## src/rtl/board_pkg.sv

```systemverilog
// board_pkg: shared board sprite types, geometry and default rows
package board_pkg;

    typedef enum logic [1:0] {AT_TOP, MOVING_DOWN, AT_BOTTOM, MOVING_UP} board_state_e;

    localparam int BOARD_W         = 68;
    localparam int BOARD_H         = 12;
    localparam int PURPLE_X        = 556;
    localparam int PURPLE_Y_TOP    = 204;
    localparam int PURPLE_Y_BOTTOM = 252;
    localparam int YELLOW_Y_TOP    = 300;
    localparam int YELLOW_Y_BOTTOM = 348;

endpackage

```

## src/rtl/frame_tick_sync.sv

```systemverilog
// frame_tick_sync: synchronises vsync into Clk and emits one registered pulse per rising edge
module frame_tick_sync (
    input  logic Clk,
    input  logic Reset,
    input  logic frame_clk,
    output logic tick
);
    logic s1, s2, s3;

    // two-flop synchroniser, edge history and registered rising-edge pulse
    always_ff @(posedge Clk or posedge Reset)
        if (Reset) {s1, s2, s3, tick} <= '0;
        else begin
            s1   <= frame_clk;
            s2   <= s1;
            s3   <= s2;
            tick <= s2 & ~s3;
        end

endmodule

```

## src/rtl/board_motion.sv

```systemverilog
// board_motion: per-frame platform position controller; BOARD_MOTION_LATCH_EN selects press-to-toggle request
module board_motion
    import board_pkg::*;
#(
    parameter int BOARD_X  = PURPLE_X,
    parameter int Y_TOP    = PURPLE_Y_TOP,
    parameter int Y_BOTTOM = PURPLE_Y_BOTTOM,
    parameter int STEP     = 2
) (
    input  logic       Clk,
    input  logic       Reset,
    input  logic       frame_clk,
    input  logic       button_on,
    input  logic       obstructed,
    output logic [9:0] board_x,
    output logic [9:0] board_y,
    output logic       is_moving,
    output logic       at_top,
    output logic       at_bottom
);
    localparam logic [9:0] YT = 10'(Y_TOP);
    localparam logic [9:0] YB = 10'(Y_BOTTOM);
    localparam logic [9:0] ST = 10'(STEP);

    logic         tick, want_down, go_down, go_up;
    logic [9:0]   y_dn, y_up;
    board_state_e state, nxt;

    frame_tick_sync u_sync (.Clk(Clk), .Reset(Reset), .frame_clk(frame_clk), .tick(tick));

`ifdef BOARD_MOTION_LATCH_EN
    logic btn_q;

    // each fresh press flips the lowering request
    always_ff @(posedge Clk or posedge Reset)
        if (Reset) begin
            btn_q     <= 1'b0;
            want_down <= 1'b0;
        end else begin
            btn_q <= button_on;
            if (button_on && !btn_q) want_down <= !want_down;
        end
`else
    assign want_down = button_on;
`endif

    assign board_x = 10'(BOARD_X);
    assign y_dn    = (YB - board_y <= ST) ? YB : board_y + ST;
    assign y_up    = (board_y - YT <= ST) ? YT : board_y - ST;
    assign go_down = want_down && !obstructed && state != AT_BOTTOM;
    assign go_up   = !go_down && (state == MOVING_UP || (!want_down && state != AT_TOP));

    // landing on an end row settles into the matching rest state
    always_comb
        nxt = go_down ? (y_dn == YB ? AT_BOTTOM : MOVING_DOWN) :
              go_up   ? (y_up == YT ? AT_TOP : MOVING_UP) : state;

    // position, state and status flags advance only on the frame tick
    always_ff @(posedge Clk or posedge Reset)
        if (Reset) begin
            state     <= AT_TOP;
            board_y   <= YT;
            at_top    <= 1'b1;
            at_bottom <= 1'b0;
            is_moving <= 1'b0;
        end else if (tick) begin
            state     <= nxt;
            board_y   <= go_down ? y_dn : go_up ? y_up : board_y;
            at_top    <= nxt == AT_TOP;
            at_bottom <= nxt == AT_BOTTOM;
            is_moving <= nxt == MOVING_DOWN || nxt == MOVING_UP;
        end

endmodule

```

## config.mk

```make
export PLATFORM = asap7
export DESIGN_NAME = board_motion
export DESIGN_NICKNAME = d
export VERILOG_FILES = /design/src/rtl/board_pkg.sv /design/src/rtl/frame_tick_sync.sv /design/src/rtl/board_motion.sv
export SDC_FILE = /design/constraint.sdc
export NUM_CORES = 1
export LEC_CHECK = 0
export BUFFER_PORTS_ARGS = -buffer_cell BUFx2_ASAP7_75t_R
export CORE_ASPECT_RATIO = 1.75
export CORE_UTILIZATION = 35
export CORNER = BC
export CTS_CLUSTER_DIAMETER = 15
export DETAILED_ROUTE_END_ITERATION = 8
export GPL_TIMING_DRIVEN = 0
export SLEW_MARGIN = 40
export SYNTH_ARGS = -nofsm -noshare
export SYNTH_HDL_FRONTEND = slang
export SYNTH_SLANG_ARGS = --single-unit
```

## constraint.sdc

```tcl
# times in ps, capacitances in fF
create_clock -name Clk -period 580 [get_ports Clk]
set_input_delay 145 -clock Clk [delete_from_list [all_inputs] [get_ports Clk]]
set_output_delay 145 -clock Clk [all_outputs]
set_load 1 [all_outputs]
```

# After elaboration in Yosys (flattened, before gate mapping)
# Index checks and enable logic that the tools add are counted.
[totals] register_bits=19 elab_cells=45
[op_classes] add_sub_neg=4 order_cmp=2 muxes=8 eq_ne=7 reduce_logical=13 n_bitwise=2
[op_table] operator="two-way mux 10 bit" count=4
[op_table] operator="== test 10 x 8 -> 1 bit (second input constant)" count=2
[op_table] operator="less-or-equal comparator 10 x 2 -> 1 bit (second input constant)" count=2
[op_table] operator="adder 10 x 2 -> 10 bit (second input constant)" count=1
[op_table] operator="subtractor 10 x 2 -> 10 bit (second input constant)" count=1
[op_table] operator="subtractor 10 x 8 -> 10 bit (second input constant)" count=1
[op_table] operator="subtractor 8 x 10 -> 10 bit (first input constant)" count=1
[op_table] operator="two-way mux 2 bit" count=4
[op_table] operator="== test 2 bit (second input constant)" count=3
[op_table] operator="logical AND 1 bit" count=4
[op_table] operator="nonzero test 2 bit" count=2
[op_table] operator="logical NOT 1 bit" count=3
[op_table] operator="== test 2 x 1 -> 1 bit (second input constant)" count=1
[op_table] operator="logical NOT 2 bit" count=1
[op_table] operator="logical OR 1 bit" count=2
[op_table] operator="inequality test 2 bit (second input constant)" count=1
[op_table] operator="AND reduction 2 bit" count=1
[op_table] operator="AND 1 bit" count=1
[op_table] operator="inverter 1 bit" count=1

# Depth between registers and ports, before layout
[logic_depth] word_depth=9 ltp_mapped=7

# Modules after synthesis
# From an unflattened synthesis, not the netlist that was laid out.
[hier_totals] cells_unflattened=152 hier_area_um2=19.552
[modules_own_cells] mod="board_motion" cells_per_inst=142 instances=1 area_per_inst_um2=17.627
[modules_own_cells] mod="frame_tick_sync" cells_per_inst=10 instances=1 area_per_inst_um2=1.925

# Worst setup path after synthesis
# Ideal clock, no wire load.
[synth_timing] kind="in2reg" startpoint="input obstructed" endpoint="register board_y[4]" setup_slack_ps=306.9 path_stages=6 arrival_time_ps=258.4 setup_time_ps=14.7 path_cell_list="INVx1 OA211x2 BUFx2 OR4x1 AO21x1 XNOR2x2"
[synth_via] elab_chain_len=7 word_cells_on_any_way=8 cone_classes="mux (1); reduce/logical (7)"
[synth_lines] element="start, declared" line_no="board_motion.sv:14" source="input logic obstructed,"
[synth_lines] element="logical NOT 1 bit (*)" line_no="board_motion.sv:50" source="assign go_down = want_down && !obstructed && state != AT_BOTTOM;"
[synth_lines] element="logical AND 1 bit (*) (2 in a row)" line_no="board_motion.sv:50"
[synth_lines] element="logical NOT 1 bit" line_no="board_motion.sv:51" source="assign go_up = !go_down && (state == MOVING_UP || (!want_down && state != AT_TOP));"
[synth_lines] element="logical AND 1 bit" line_no="board_motion.sv:51"
[synth_lines] element="nonzero test 2 bit (no line)"
[synth_lines] element="AND reduction 2 bit (no line)"
[synth_lines] element="end signal, assigned" line_no="board_motion.sv:68" source="board_y <= go_down ? y_dn : go_up ? y_up : board_y;"
[synth_lines] element="end, declared" line_no="board_motion.sv:16" source="output logic [9:0] board_y,"
# Every way passes the cells marked *; elsewhere a longest branch is shown, timed or not.
# A chain may end at the register's enable or synchronous reset.

# Final worst setup path
[layout_timing] startpoint="register board_y[1]" endpoint="output board_y[1]"
# No word-level cell between the ends.

==> run summary <==
## Clocking
• BUFx2_ASAP7_75t_R — CTS root buf
• 0 — setup repair bufs after CTS
• 1 — H-Tree Level Count
• done — clock tree from TritonCTS
• 0 — hold bufs inserted after CTS
• 0 — Resized Gates After CTS
• 18 — # clock sinks
• 2 — Clock Path Buffers
• 34 ps — insertion delay of the later-clocked pin in the worst-skew pair
• 24 ps — clock-pin slew on the worst setup and hold paths
• 3 — number of buffers created by CTS

## Floorplanning
• 35 — FP Rows
• 28 — num ports
• 11.6 um — overall die height
• 7.51 um — die width
• 51.5 um2 — Core Region
• 0.360 — starting density of the core
• 87.3 um2 — full die area

## Setup path
• output port — category of the worst setup path capture point
• buffers and inverters — crit-path leading delay family
• flop — kind of start point of the critical path
• flop to output port — type of the worst setup path
• 155 ps — arrival time at the worst endpoint
• 3 — total buffers and inverters traversed by the critical path
• DFFASRHQNx1_ASAP7_75t_R — master of the slowest instance on the critical path
• 10 — worst-path fanout max
• BUFx2, INVx1, BUFx2 — ordered list of cells on the worst path
• BUFx2_ASAP7_75t_R — most frequent cell on the critical path
• 53 ps — delay of the slowest cell on the worst path
• 435 ps — required time reported for the critical path endpoint

## Finish
• 199 — Nets
• 0 — number of inserted diodes
• 0.363 — share of post-route cells with drive strength above 1
• 263 — final non-filler cell total
• 25.9% — relative area change from synthesis to final layout

## Hold path
• flop to flop — Worst Hold Class

## Routing
• 0 — # DRC
• 0 — number of nets with antenna violations after detailed routing
• 1.50 um — routed len/inst
• 126 um — Routed M2 length
• 79 — DRT iter0 DRCs
• 394 um — post-detailed-routing wire length
• 1,457 — total vias in the final route
• 2 — Detailed Routing Iterations Pass 1
• 5.54 — vias per cell
• 23 um — detailed-routed wire length on M4
• 226 um — amount of wire on M3 after detailed routing

## Placed design
• 259 — post-placement cell count
• 277 ps — Setup WS pre-CTS
• 0.500 — last weighted congestion value of the routability-driven placer
• 309 um — half-perimeter wire length after placement
• 17 — count of input and output buffers

## Timing
• 3.33 GHz — maximum achievable frequency
• 0 — count of pins over their slew limit
• 280 ps — final setup margin
• 0 — number of setup violations in the final report
• 0.608 — remaining max-slew budget at the tightest pin
• 3.02 ps — clk_skew
• 0 ps — accumulated negative setup slack
• false — setup repair after global routing missed its margin
• 0.518 — ratio of final minimum period to clock period
• 0 — number of failing hold endpoints at the final stage
• 126 ps — slew at the pin closest to its max-slew limit
• 300 ps — post-layout minimum cycle time

## Synthesis
• 1 — warning count from the yosys run
• INVx1_ASAP7_75t_R, DFFASRHQNx1_ASAP7_75t_R, AO21x1_ASAP7_75t_R — top cells by count, synth
• 0.127 um2 — Syn Area/Cell
• 35 — number of library cell types mapped by synthesis
• 146 — instance count of the mapped netlist
• 18 — Synth Register Bits
• 1.00 — Post-synth ARST share
• DFFASRHQNx1_ASAP7_75t_R — library cell occupying the most area in the post-synthesis netlist
• DFFASRHQNx1_ASAP7_75t_R, AO21x1_ASAP7_75t_R, BUFx2_ASAP7_75t_R — dominant cells by area after synthesis
• INVx1_ASAP7_75t_R — most repeated cell in the gate-level netlist after synthesis
• 18.6 um2 — summed instance area of the synthesized netlist
• DFFASRHQNx1_ASAP7_75t_R — Post-synth top flop
• 0.367 — sequential element share of the synthesized area
• 0.367 — area share of the largest cell type after synthesis

## Global routing
• 1,406 — number of global-route vias before repair
• 0 — total congestion overflow
• 0.0557 — total routing resource utilization after global routing
• 19 — largest net degree at the start of global routing
• 649 um — global-route wire length before repair

## Pwr
• 2.59 mV — peak supply drop
• 9180 nW/um2 — cell area power density
• 0.0114 uW — Pleak

## Flow run
• 0 — Max Cap Violations

## Run status
• finished, final reports clean — outcome

report_power, final:
part	internal, uW	switching, uW
sequential	58.4	16.7
combinational	52.6	56.7
clock	14.8	15.3
area by class of cell:
| cell class | count | area (um2) |
|---|---|---|
| inverters | 21 | 0.933 |
| plain buffers | 16 | 1.22 |
| well taps | 70 | 2.04 |
| clock buffers | 4 | 0.394 |
| flip-flops and latches | 18 | 6.82 |
| tie cells | 28 | 1.22 |
| multi-input cells | 89 | 9.51 |
| fillers | 304 | 28.2 |
| repair buffers | 17 | 1.24 |
sequential cells by signal (all words and copies together) (netlist names):
name,cells
board_y,10
state,2
at_bottom,1
at_top,1
u_sync.s2,1
u_sync.s1,1
u_sync.s3,1
u_sync.tick,1
kinds of logic after synthesis:
logic type,Yosys count,share of synthesized area
buffers and inverters,37,0.116
xor gates and xnor gates,5,0.0432
adders and majority gates,1,0.00706
other,2,0.00471
and+or+nand+nor,44,0.228
AOI/OAI and AO/OA,39,0.234
DFF,18,0.367
stage by stage:
step	power, uW	utilization	instance area, um2	hold slack, ps
final	215	0.454	23.4	31.6
after global placement	184	0.446	23.0	31.2
after global routing	223	0.454	23.4	32.3
after detailed placement	185	0.446	23.0	31.4
after floorplan	160	-	19.7	30.8
after CTS	215	0.454	23.4	31.8
layer usage:
metal / share of wire / vias to the layer above / global-route usage
M1: - / 562 / -
M4: 0.058 / 24 / 0.0121
M2: 0.32 / 798 / 0.103
M5: 0.043 / 0 / 0.0169
M6: 0 / 0 / 0
M3: 0.57 / 73 / 0.133
M7: 0 / - / 0
path summary, 6_finish.rpt:
path	endpoint	slack [ps]	startpoint	depth (start not counted)
worst max-delay path	board_y[1]	280	board_y[1]	3
worst min-delay path	u_sync.s2	32	u_sync.s1	1
worst max register to register	state[0]	361	board_y[4]	5
worst min register to register	u_sync.s2	32	u_sync.s1	1
max in group asynchronous	board_y[3]	394	Reset	2
min in group asynchronous	u_sync.s2	137	Reset	2
worst register-to-register path: stages, from the launching register on:
cell	delay (ps)
DFFASRHQNx1_ASAP7_75t_R	60
OR5x1_ASAP7_75t_R	49
OR3x1_ASAP7_75t_R	26
OA211x2_ASAP7_75t_R	28
OA211x2_ASAP7_75t_R	30
OAI22x1_ASAP7_75t_R	12
layout by cell type, fill, tap and decap left out, types with 3 or more instances in the layout:
cell type	instances
BUFx2_ASAP7_75t_R	34
TIEHIx1_ASAP7_75t_R	22
INVx1_ASAP7_75t_R	20
DFFASRHQNx1_ASAP7_75t_R	18
AO21x1_ASAP7_75t_R	15
AND2x2_ASAP7_75t_R	8
NAND2x1_ASAP7_75t_R	7
OR3x1_ASAP7_75t_R	6
TIELOx1_ASAP7_75t_R	6
OA21x2_ASAP7_75t_R	5
XNOR2x2_ASAP7_75t_R	5
AND3x1_ASAP7_75t_R	5
OA211x2_ASAP7_75t_R	5
AND5x1_ASAP7_75t_R	4
AOI21x1_ASAP7_75t_R	3
OAI21x1_ASAP7_75t_R	3
AND4x1_ASAP7_75t_R	3
Note: power is estimated with default switching activity, not from simulation.
